**src/rtl/bus_datapath_p.sv**
```systemverilog
// bus_datapath_p
//   Single-bus processor datapath: NREG general registers plus HI, LO, Y,
//   ZHI/ZLO and MDR, all exchanging data over one combinational bus that is
//   selected from one-hot source enables. An ALU takes A from Y and B from
//   the bus. Logic and arithmetic ops finish in one cycle. Signed MUL/DIV
//   are iterative and take WIDTH cycles behind a start/busy/done handshake.
//
//   Optional feature macro: R0_ZERO_EN
//     When it is defined, R0 always reads 0 and ignores reg_in[0]. reg_out[0]
//     still counts as a bus driver for priority and for bus_err.
//
// Ports
//   clk, clr            rising-edge clock, async active-high reset
//   reg_in/reg_out      per-register load / drive enables
//   hi_*/lo_*/y_in      HI, LO, Y load and drive enables
//   zhi_out/zlo_out     ALU result registers drive bus
//   mdr_in/mdr_read     load MDR; source 1=mdata_in, 0=bus
//   mdr_out, c_out      MDR / c_val drive bus
//   op, start           ALU opcode and start strobe
//   busy, done          iterative op running / one-cycle result pulse
//   bus, bus_err        bus value / two or more drivers active
//   mdr_q               MDR contents to memory
//
// ALU state machine
//   state   | meaning
//   ST_IDLE | accepts start; single-cycle ops complete here
//   ST_MUL  | shift-add multiply on operand magnitudes
//   ST_DIV  | restoring divide on operand magnitudes
module bus_datapath_p #(
  parameter int WIDTH = 32,
  parameter int NREG  = 16
) (
  input  logic             clk,
  input  logic             clr,
  input  logic [NREG-1:0]  reg_in,
  input  logic [NREG-1:0]  reg_out,
  input  logic             hi_in,
  input  logic             lo_in,
  input  logic             hi_out,
  input  logic             lo_out,
  input  logic             zhi_out,
  input  logic             zlo_out,
  input  logic             y_in,
  input  logic             mdr_in,
  input  logic             mdr_read,
  input  logic             mdr_out,
  input  logic [WIDTH-1:0] mdata_in,
  input  logic             c_out,
  input  logic [WIDTH-1:0] c_val,
  input  logic [3:0]       op,
  input  logic             start,
  output logic             busy,
  output logic             done,
  output logic [WIDTH-1:0] bus,
  output logic             bus_err,
  output logic [WIDTH-1:0] mdr_q
);

  localparam int SW   = $clog2(WIDTH);
  localparam int NSRC = NREG + 6;

  typedef enum logic [1:0] {ST_IDLE, ST_MUL, ST_DIV} state_t;

  logic [WIDTH-1:0] regs_q [NREG];
  logic [WIDTH-1:0] hi_q, lo_q, y_q, mdr_val_q, zhi_q, zlo_q;

  // ---------------- bus ----------------
  logic [NSRC-1:0] src_en;
  assign src_en  = {c_out, mdr_out, zlo_out, zhi_out, lo_out, hi_out, reg_out};
  // Clearing the lowest set bit leaves something only if two or more are set.
  assign bus_err = |(src_en & (src_en - NSRC'(1)));

  // Lowest-priority source is assigned first so higher ones overwrite it.
  always_comb begin
    bus = '0;
    if (c_out)   bus = c_val;
    if (mdr_out) bus = mdr_val_q;
    if (zlo_out) bus = zlo_q;
    if (zhi_out) bus = zhi_q;
    if (lo_out)  bus = lo_q;
    if (hi_out)  bus = hi_q;
    for (int i = NREG - 1; i >= 0; i--) begin
      if (reg_out[i]) bus = regs_q[i];
    end
  end

  // ---------------- register file and side registers ----------------
  always_ff @(posedge clk or posedge clr) begin
    if (clr) begin
      for (int i = 0; i < NREG; i++) regs_q[i] <= '0;
      hi_q      <= '0;
      lo_q      <= '0;
      y_q       <= '0;
      mdr_val_q <= '0;
    end else begin
      for (int i = 0; i < NREG; i++) begin
        if (reg_in[i]) regs_q[i] <= bus;
      end
`ifdef R0_ZERO_EN
      regs_q[0] <= '0;
`endif
      if (hi_in)  hi_q <= bus;
      if (lo_in)  lo_q <= bus;
      if (y_in)   y_q  <= bus;
      if (mdr_in) mdr_val_q <= mdr_read ? mdata_in : bus;
    end
  end

  assign mdr_q = mdr_val_q;

  // ---------------- single-cycle ALU ----------------
  logic [WIDTH:0]   sum_d, diff_d;
  logic [SW-1:0]    amt;
  logic [SW:0]      inv_amt;
  logic [WIDTH-1:0] sc_hi_d, sc_lo_d;

  always_comb begin
    sum_d   = {1'b0, y_q} + {1'b0, bus};
    diff_d  = {1'b0, y_q} - {1'b0, bus};
    amt     = bus[SW-1:0];
    inv_amt = (SW+1)'(WIDTH) - {1'b0, amt};
    sc_hi_d = '0;
    sc_lo_d = '0;
    case (op)
      4'd0:  begin sc_lo_d = sum_d[WIDTH-1:0];  sc_hi_d = WIDTH'(sum_d[WIDTH]);  end
      4'd1:  begin sc_lo_d = diff_d[WIDTH-1:0]; sc_hi_d = WIDTH'(diff_d[WIDTH]); end
      4'd2:  sc_lo_d = y_q & bus;
      4'd3:  sc_lo_d = y_q | bus;
      4'd4:  sc_lo_d = y_q >> amt;
      4'd5:  sc_lo_d = y_q << amt;
      4'd6:  sc_lo_d = (y_q >> amt) | (y_q << inv_amt);
      4'd7:  sc_lo_d = (y_q << amt) | (y_q >> inv_amt);
      4'd10: sc_lo_d = -bus;
      4'd11: sc_lo_d = ~bus;
      default: ;
    endcase
  end

  // ---------------- iterative MUL/DIV ----------------
  state_t           state_q;
  logic             busy_q, done_q;
  logic [SW:0]      cnt_q;
  logic [WIDTH-1:0] acc_hi_q, acc_lo_q, opnd_q, a_q;
  logic             neg_q, neg_r_q, div0_q;

  logic [WIDTH-1:0]   mag_a, mag_b;
  logic [WIDTH:0]     msum, shifted, trial;
  logic [WIDTH-1:0]   mul_hi_d, mul_lo_d, div_hi_d, div_lo_d;
  logic [2*WIDTH-1:0] prod_d;
  logic [WIDTH-1:0]   quo_d, rem_d;

  always_comb begin
    mag_a    = y_q[WIDTH-1] ? -y_q : y_q;
    mag_b    = bus[WIDTH-1] ? -bus : bus;
    // MUL: acc_lo holds the multiplier, opnd the multiplicand.
    msum     = {1'b0, acc_hi_q} + (acc_lo_q[0] ? {1'b0, opnd_q} : '0);
    mul_hi_d = msum[WIDTH:1];
    mul_lo_d = {msum[0], acc_lo_q[WIDTH-1:1]};
    // DIV: acc_lo holds the dividend shifting out / quotient shifting in.
    shifted  = {acc_hi_q, acc_lo_q[WIDTH-1]};
    trial    = shifted - {1'b0, opnd_q};
    div_hi_d = trial[WIDTH] ? shifted[WIDTH-1:0] : trial[WIDTH-1:0];
    div_lo_d = {acc_lo_q[WIDTH-2:0], ~trial[WIDTH]};
    prod_d   = neg_q ? -{mul_hi_d, mul_lo_d} : {mul_hi_d, mul_lo_d};
    quo_d    = div0_q ? '1  : (neg_q   ? -div_lo_d : div_lo_d);
    rem_d    = div0_q ? a_q : (neg_r_q ? -div_hi_d : div_hi_d);
  end

  always_ff @(posedge clk or posedge clr) begin
    if (clr) begin
      state_q  <= ST_IDLE;
      busy_q   <= 1'b0;
      done_q   <= 1'b0;
      zhi_q    <= '0;
      zlo_q    <= '0;
      cnt_q    <= '0;
      acc_hi_q <= '0;
      acc_lo_q <= '0;
      opnd_q   <= '0;
      a_q      <= '0;
      neg_q    <= 1'b0;
      neg_r_q  <= 1'b0;
      div0_q   <= 1'b0;
    end else begin
      done_q <= 1'b0;
      case (state_q)
        ST_IDLE: if (start) begin
          if (op == 4'd8 || op == 4'd9) begin
            state_q  <= (op == 4'd8) ? ST_MUL : ST_DIV;
            busy_q   <= 1'b1;
            cnt_q    <= (SW+1)'(WIDTH - 1);
            acc_hi_q <= '0;
            acc_lo_q <= (op == 4'd8) ? mag_b : mag_a;
            opnd_q   <= (op == 4'd8) ? mag_a : mag_b;
            a_q      <= y_q;
            neg_q    <= y_q[WIDTH-1] ^ bus[WIDTH-1];
            neg_r_q  <= y_q[WIDTH-1];
            div0_q   <= (bus == '0);
          end else begin
            zhi_q  <= sc_hi_d;
            zlo_q  <= sc_lo_d;
            done_q <= 1'b1;
          end
        end
        ST_MUL, ST_DIV: begin
          acc_hi_q <= (state_q == ST_MUL) ? mul_hi_d : div_hi_d;
          acc_lo_q <= (state_q == ST_MUL) ? mul_lo_d : div_lo_d;
          if (cnt_q == '0) begin
            if (state_q == ST_MUL) begin
              zhi_q <= prod_d[2*WIDTH-1:WIDTH];
              zlo_q <= prod_d[WIDTH-1:0];
            end else begin
              zhi_q <= rem_d;
              zlo_q <= quo_d;
            end
            done_q  <= 1'b1;
            busy_q  <= 1'b0;
            state_q <= ST_IDLE;
          end else begin
            cnt_q <= cnt_q - 1'b1;
          end
        end
        default: state_q <= ST_IDLE;
      endcase
    end
  end

  assign busy = busy_q;
  assign done = done_q;

endmodule

```
**config.mk**
```make
export PLATFORM = ihp-sg13g2
export DESIGN_NAME = bus_datapath_p
export DESIGN_NICKNAME = d
export VERILOG_FILES = /design/src/rtl/bus_datapath_p.sv
export SDC_FILE = /design/constraint.sdc
export NUM_CORES = 2
export LEC_CHECK = 0
export ABC_AREA = 0
export BUFFER_PORTS_ARGS = -buffer_cell sg13g2_buf_4
export CELL_PAD_IN_SITES_DETAIL_PLACEMENT = 1
export CELL_PAD_IN_SITES_GLOBAL_PLACEMENT = 2
export CORE_MARGIN = 17
export CORE_UTILIZATION = 41
export CTS_CLUSTER_DIAMETER = 30
export DETAILED_ROUTE_END_ITERATION = 10
export PLACE_DENSITY = 0.92
export RECOVER_POWER = 50
export SYNTH_ARGS = -nofsm -noshare
export SYNTH_HDL_FRONTEND = slang
export SYNTH_SLANG_ARGS = --single-unit
```
**constraint.sdc**
```tcl
create_clock -name clk -period 16 [get_ports clk]
set_clock_uncertainty 0.1 [all_clocks]
set_input_delay 0 -clock clk [delete_from_list [all_inputs] [get_ports clk]]
set_output_delay 0 -clock clk [all_outputs]
set_load 0.01 [all_outputs]
```
### Word level (Yosys, flattened, before mapping)

Cells that the tools add are included.

* bits in registers: 845
* bits of input ports: 114
* output and inout port bits: 67
* logic and storage cells: 160

* add/sub/neg operators: 12
* eq/ne operators: 18
* shift operators: 4
* mux-type cells: 71
* bitwise gates (word level): 8
* reductions and logical operators: 14

Operator list (count)
* $mux 32: 47
* $pmux 32 s10: 1
* $pmux 32 s2: 4
* $neg 32->32: 4
* $or 32x32->32: 3
* $add 32x32->33: 2
* $mux 64: 1
* $neg 64->64: 1
* $sub 32x32->33: 1
* $sub 33x32->33: 1
* $and 32x32->32: 1
* $logic_not 32->1: 1
* $not 32->32: 1
* $shl 32x5->32: 1
* $shl 32x6->32: 1
* $shr 32x5->32: 1
* $shr 32x6->32: 1
* $and 22x22->22: 1
* $reduce_or 22->1: 1
* $sub 22x1->22 const B: 1
* $mux 6: 3
* $eq 4x3->1 const B: 4
* $eq 4x4->1 const B: 4
* $pmux 6 s2: 1
* other kinds (21): 40

### Logic depth before layout (Yosys ltp)

* depth after elaboration: 29
* gate-level depth with buffers: 35
* gate-level depth less buffers: 24

### Least setup slack after synthesis

Ideal clock, no wire load.

* path kind: reg2reg
* from: register acc_lo_q[31]
* to: register zhi_q[20]
* setup time: 128 ps
* arrival: 3599 ps
* required time: 15772 ps
* slack: 12173 ps
* stages on the path, launching flop included: 35
* buffers on the path: 12
* clock period less this slack: 3827 ps
* path through: dfrbpq_1 > buf_8 > nand2b_1 > buf_4 > a221oi_1 > nor3_1 > o21ai_1 > buf_8 > a221oi_1 > buf_4 > a221oi_1 > buf_4 > o21ai_1 > buf_4 > a221oi_1 > nor2_1 > a221oi_1 > buf_8 > o21ai_1 > buf_4 > a21oi_2 > nor2_2 > buf_8 > o21ai_1 > and4_1 > buf_2 > nand4_1 > buf_4 > nor3_2 > buf_8 > and3_2 > nor2_1 > xnor2_1 > a221oi_1 > a21oi_1

* word-level cells in the longest chain between the ends: 8
* elaborated cells on any way between the ends: 10
* those cells by class: add/sub (3); mux (7)

Ends and longest elaborated chain
* from (decl): line 143 `logic [WIDTH-1:0] acc_hi_q, acc_lo_q, opnd_q, a_q;`
* from (signal assigned): line 193 `acc_lo_q <= (op == 4'd8) ? mag_b : mag_a;`
* from (signal assigned): line 207 `acc_lo_q <= (state_q == ST_MUL) ? mul_lo_d : div_lo_d;`
* $sub 33x32->33: line 161 `trial = shifted - {1'b0, opnd_q};`
* $mux 32: line 162 `div_hi_d = trial[WIDTH] ? shifted[WIDTH-1:0] : trial[WIDTH-1:0];`
* $neg 32->32: line 166 `rem_d = div0_q ? a_q : (neg_r_q ? -div_hi_d : div_hi_d);`
* $mux 32 (2 in a row): line 166
* $mux 32 *: line 209 `if (state_q == ST_MUL) begin`
* $mux 32 *: line 208 `if (cnt_q == '0) begin`
* $pmux 32 s2 *: line 186 `case (state_q)`
* to (signal assigned): line 200 `zhi_q <= sc_hi_d;`
* to (signal assigned): line 210 `zhi_q <= prod_d[2*WIDTH-1:WIDTH];`
* to (signal assigned): line 213 `zhi_q <= rem_d;`
* to (decl): line 65 `logic [WIDTH-1:0] hi_q, lo_q, y_q, mdr_val_q, zhi_q, zlo_q;`

Mark *: on every way between the ends. The rest lies on a longest branch, timed or not. The select of a mux whose other input is x is not followed.
A chain may end at the register's enable or synchronous reset.

### Final worst setup path

* from: input reg_out[7]
* to: register zlo_q[31]

* word-level cells in the longest chain between the ends: 15
* elaborated cells on any way between the ends: 25
* those cells by class: add/sub (4); shift (4); mux (12); bitwise (5)

Ends and longest elaborated chain
* from (decl): line 36 `input logic [NREG-1:0] reg_out,`
* $mux 32 * (8 in a row): line 83 `if (reg_out[i]) bus = regs_q[i];`
* $sub 6x5->6: line 121 `inv_amt = (SW+1)'(WIDTH) - {1'b0, amt};`
* $shr 32x6->32 / $shl 32x6->32 (equally long branches): line 132, 131
* $or 32x32->32, on equally long branches: line 132, 131
* $pmux 32 s10 *: line 124 `case (op)`
* $mux 32 *: line 188 `if (op == 4'd8 || op == 4'd9) begin`
* $mux 32 *: line 187 `ST_IDLE: if (start) begin`
* $pmux 32 s2 *: line 186
* to (signal assigned): line 201 `zlo_q <= sc_lo_d;`
* to (signal assigned): line 211 `zlo_q <= prod_d[WIDTH-1:0];`
* to (signal assigned): line 214 `zlo_q <= quo_d;`
* to (decl): line 65

Marks and branches as above.

==> impl_metrics.xml <==
<?xml version="1.0" encoding="UTF-8"?>
<metrics>
  <group name="run_status">
    <metric name="status" unit="">complete, but fails checks</metric>
    <metric name="failed_checks" unit="">fanout limit</metric>
  </group>
  <group name="route">
    <metric name="first_iter_violations" unit="">7874</metric>
    <metric name="drc" unit="">0</metric>
    <metric name="route.detailed.wl_per_inst" unit="µm">46.6</metric>
    <metric name="metal4_length" unit="µm">52000</metric>
    <metric name="dr.pass1.iters" unit="">5</metric>
    <metric name="drt-total-wl" unit="µm">421000</metric>
    <metric name="detail_route.vias_per_cell" unit="">7.84</metric>
    <metric name="dr_total_vias" unit="">70900</metric>
    <metric name="wirelength_metal2" unit="µm">193000</metric>
    <metric name="route.antenna.remaining_nets" unit="">0</metric>
    <metric name="metal3WireLength" unit="µm">174000</metric>
    <metric name="top_layer_used" unit="">Metal5</metric>
  </group>
  <group name="global_routing">
    <metric name="grt_pass1_wl" unit="µm">593000</metric>
    <metric name="grt_max_degree" unit="">17</metric>
    <metric name="groute.usage.overall" unit="%">16.9</metric>
    <metric name="globalRoute.totalOverflow" unit="">0</metric>
    <metric name="grt_pass1_vias" unit="">67000</metric>
    <metric name="antenna_violations_before_repair" unit="">1</metric>
  </group>
  <group name="finish">
    <metric name="layout-drive-gt1-share" unit="%">6.60</metric>
    <metric name="area_added_between_synthesis_and_finish" unit="%">17.7</metric>
    <metric name="antenna_cells_inserted" unit="">0</metric>
    <metric name="commonest_non_fill_non_tap_cell_in_the_layout" unit="">buf_1</metric>
    <metric name="most-common-layout-cells" unit="">1096 x buf_1, 1051 x a21oi_1, 979 x nor2_1</metric>
    <metric name="final_cells" unit="">9049</metric>
    <metric name="num-nets-final" unit="">9001</metric>
  </group>
  <group name="die">
    <metric name="total_core_area" unit="µm²">270000</metric>
    <metric name="num_tap_cells" unit="">0</metric>
    <metric name="fp.dieArea" unit="µm²">308000</metric>
    <metric name="row_count" unit="">137</metric>
    <metric name="die_height" unit="µm">555</metric>
    <metric name="initial_core_util" unit="%">41.3</metric>
    <metric name="fp.dieW" unit="µm">555</metric>
    <metric name="io_pins" unit="">181</metric>
  </group>
  <group name="sta">
    <metric name="slew_limit_fails" unit="">0</metric>
    <metric name="fin_crit_sh" unit="%">38.7</metric>
    <metric name="final_period_minus_worst_setup_slack" unit="ns">6.19</metric>
    <metric name="grt_setup_unrepaired" unit="">false</metric>
    <metric name="finalSetupTns" unit="ns">0</metric>
    <metric name="max_slew.worst_pin.slew" unit="ns">1.40</metric>
    <metric name="finalHoldViolations" unit="">0</metric>
    <metric name="setup_viol" unit="">0</metric>
    <metric name="slew-limit-headroom" unit="%">44.2</metric>
    <metric name="pins_over_their_fanout_limit" unit="">1</metric>
    <metric name="max_freq" unit="GHz">0.161</metric>
  </group>
  <group name="yosys">
    <metric name="yosys.area_share.simple" unit="%">21.9</metric>
    <metric name="synth_largest_type_area_fraction" unit="%">37.1</metric>
    <metric name="ys_seq_elements" unit="">844</metric>
    <metric name="yosys-mux-area-fraction" unit="%">5.17</metric>
    <metric name="post_synthesis_compound_gate_area_fraction" unit="%">22.1</metric>
    <metric name="syn_nets" unit="">8348</metric>
    <metric name="synth_cells" unit="">8234</metric>
    <metric name="seq_area_frac_synth" unit="%">37.1</metric>
    <metric name="synth_top_cell_by_area" unit="">dfrbpq_1</metric>
    <metric name="post_synth_xor_area_fraction" unit="%">4.70</metric>
    <metric name="warning_count_from_the_yosys_run" unit="">1</metric>
    <metric name="yosys_most_used_dff" unit="">dfrbpq_1</metric>
    <metric name="synth.lib_cells_used.distinct" unit="">37</metric>
    <metric name="synth_top_cells_by_area" unit="">dfrbpq_1 37%, a21oi_1 8.6%, o21ai_1 7.3%</metric>
    <metric name="synth_comb_area_leader" unit="">compound AO/OA/AOI/OAI gates</metric>
    <metric name="netlist_area" unit="µm²">111000</metric>
    <metric name="synth.avg_cell_area" unit="µm²">13.5</metric>
  </group>
  <group name="setup_path">
    <metric name="start_kind" unit="">primary input</metric>
    <metric name="capturing_element_type_of_the_critical_path" unit="">flip-flop</metric>
    <metric name="critical_path_required" unit="ns">16.20</metric>
    <metric name="path_class" unit="">in2reg</metric>
    <metric name="critical_path.max_fanout" unit="">8</metric>
    <metric name="worstPathArrival" unit="ns">6.40</metric>
  </group>
  <group name="clock_tree">
    <metric name="tritoncts" unit="">built</metric>
    <metric name="worst_skew_pair.late_latency" unit="ns">0.45</metric>
    <metric name="clock_sinks" unit="">844</metric>
    <metric name="count_of_cells_resized_by_post_cts_repair" unit="">0</metric>
    <metric name="ctsHtreeMaxLevel" unit="">6</metric>
    <metric name="cts-buffers-inserted" unit="">323</metric>
    <metric name="cts.path.max_buffers" unit="">4</metric>
    <metric name="cts_root_buf" unit="">buf_16</metric>
    <metric name="clkSlewWorstSetupHoldPaths" unit="ns">0.02</metric>
  </group>
  <group name="placement">
    <metric name="dpl.cell_count" unit="">8484</metric>
    <metric name="io_buffers" unit="">180</metric>
    <metric name="detailedPlacementHpwl" unit="µm">321000</metric>
    <metric name="globalplace.congestion" unit="">0.636</metric>
  </group>
  <group name="worst_hold_path">
    <metric name="min_path_type" unit="">in2reg</metric>
  </group>
  <group name="pwr">
    <metric name="power.density" unit="nW/µm²">94.0</metric>
    <metric name="p_leak" unit="nW">8660</metric>
    <metric name="worst_ir_drop_vdd" unit="µV">3290</metric>
    <metric name="total_power" unit="mW">12.3</metric>
  </group>
  <group name="run">
    <metric name="total_of_max_cap_violations" unit="">0</metric>
  </group>
</metrics>
[worst paths after layout]
check	start	to	slack, ns	cells past startpoint
max in group asynchronous	clr	cnt_q[0]	13.03	12
setup reg to reg	regs_q[448]	zlo_q[31]	9.98	24
min in group asynchronous	clr	regs_q[90]	0.34	3
setup / recovery	reg_out[7]	zlo_q[31]	9.81	28
hold / removal	lo_in	lo_q[22]	0.10	4
hold reg to reg	cnt_q[5]	cnt_q[5]	0.19	1
[synth_stat cells (51+ instances only)]
cell type     n
and2_1      104
nor2_1      979
inv_1       290
a21oi_1    1051
nand2b_1    165
o21ai_1     898
a221oi_1    243
buf_4        76
nor2b_1     132
a22oi_1     204
nor4_1       75
nand3b_1     55
xnor2_1     296
nor3_1      187
nand3_1     157
or2_1        69
nand4_1      51
nand2_1     846
dfrbpq_1    844
buf_2       118
a21o_1       90
xor2_1       65
mux2_1      307
buf_1       770
[layout make-up]
type,instances,area [µm²]
Clock buffer,365,16100
Clock inverter,122,800
Fill cell,18700,139000
Inverter,295,1610
Multi-Input combinational cell,6101,60000
Sequential cell,844,41300
Timing Repair Buffer,1322,11400
[report_power, final]
| group | switching, mW | internal, mW |
|---|---|---|
| clock network | 1.17 | 3.24 |
| logic | 2.78 | 1.31 |
| registers | 0.345 | 3.47 |
[kinds of logic (layout without fill, tap and decap cells)]
| logic type | count (synthesis) | count (layout) |
|---|---|---|
| buffers and inverters | 1289 | 2104 |
| and+or+nand+nor | 2940 | 2940 |
| AOI/OAI and AO/OA | 2488 | 2488 |
| DFF | 844 | 844 |
| xor gates and xnor gates | 361 | 361 |
| muxes | 312 | 312 |
[flip-flops by register name, summed over array words and instances (netlist names), 2 cells and up]
| name | count |
|---|---|
| zlo_q | 32 |
| regs_q | 512 |
| mdr_q | 32 |
| hi_q | 32 |
| lo_q | 32 |
| acc_lo_q | 32 |
| state_q | 2 |
| zhi_q | 32 |
| cnt_q | 6 |
| y_q | 32 |
| a_q | 32 |
| opnd_q | 32 |
| acc_hi_q | 32 |
[critical path, stage by stage]
cell,delay [ns]
dlygate4sd3_1,0.36
buf_1,0.17
buf_1,0.14
buf_1,0.20
inv_1,0.17
nor3_1,0.18
nor4_1,0.16
nor2_1,0.11
a21oi_1,0.17
nand2_1,0.33
inv_1,0.24
or2_1,0.24
nor4_2,0.48
nand4_1,0.44
nor3_2,0.25
nand4_1,0.47
nor4_2,0.46
nand4_1,0.44
nor2_2,0.14
nand3_1,0.24
nor3_2,0.17
nand2b_1,0.10
a21oi_1,0.10
nor4_2,0.22
and3_1,0.17
a221oi_1,0.07
o21ai_1,0.07
nand2_1,0.07
[timing repair]
action                    4_1_cts  5_1_grt
hold buffers                   78        0
hold endpoints to repair      444        0
setup buffers                   0        0
[routing by layer]
metal | GRT usage (%) | up-vias
Metal1 | - | 30400
Metal2 | 41.3 | 35300
Metal3 | 24.9 | 5026
Metal4 | 3.28 | 231
Metal5 | 0.182 | -
[through the flow]
stage          util, %  hold slack (ns)  setup WS, ns  instance area, µm²
3_3_place_gp      42.0           0.0625         10.33              113000
2_1_floorplan        -           0.0499          1.55              111000
6_report          48.6            0.100          9.81              131000
3_5_place_dp      42.0           0.0763         10.06              113000
4_1_cts           48.7          0.00284         10.25              131000
5_1_grt           48.6           0.0145          9.58              131000
Power figures use the tool's default switching activity.
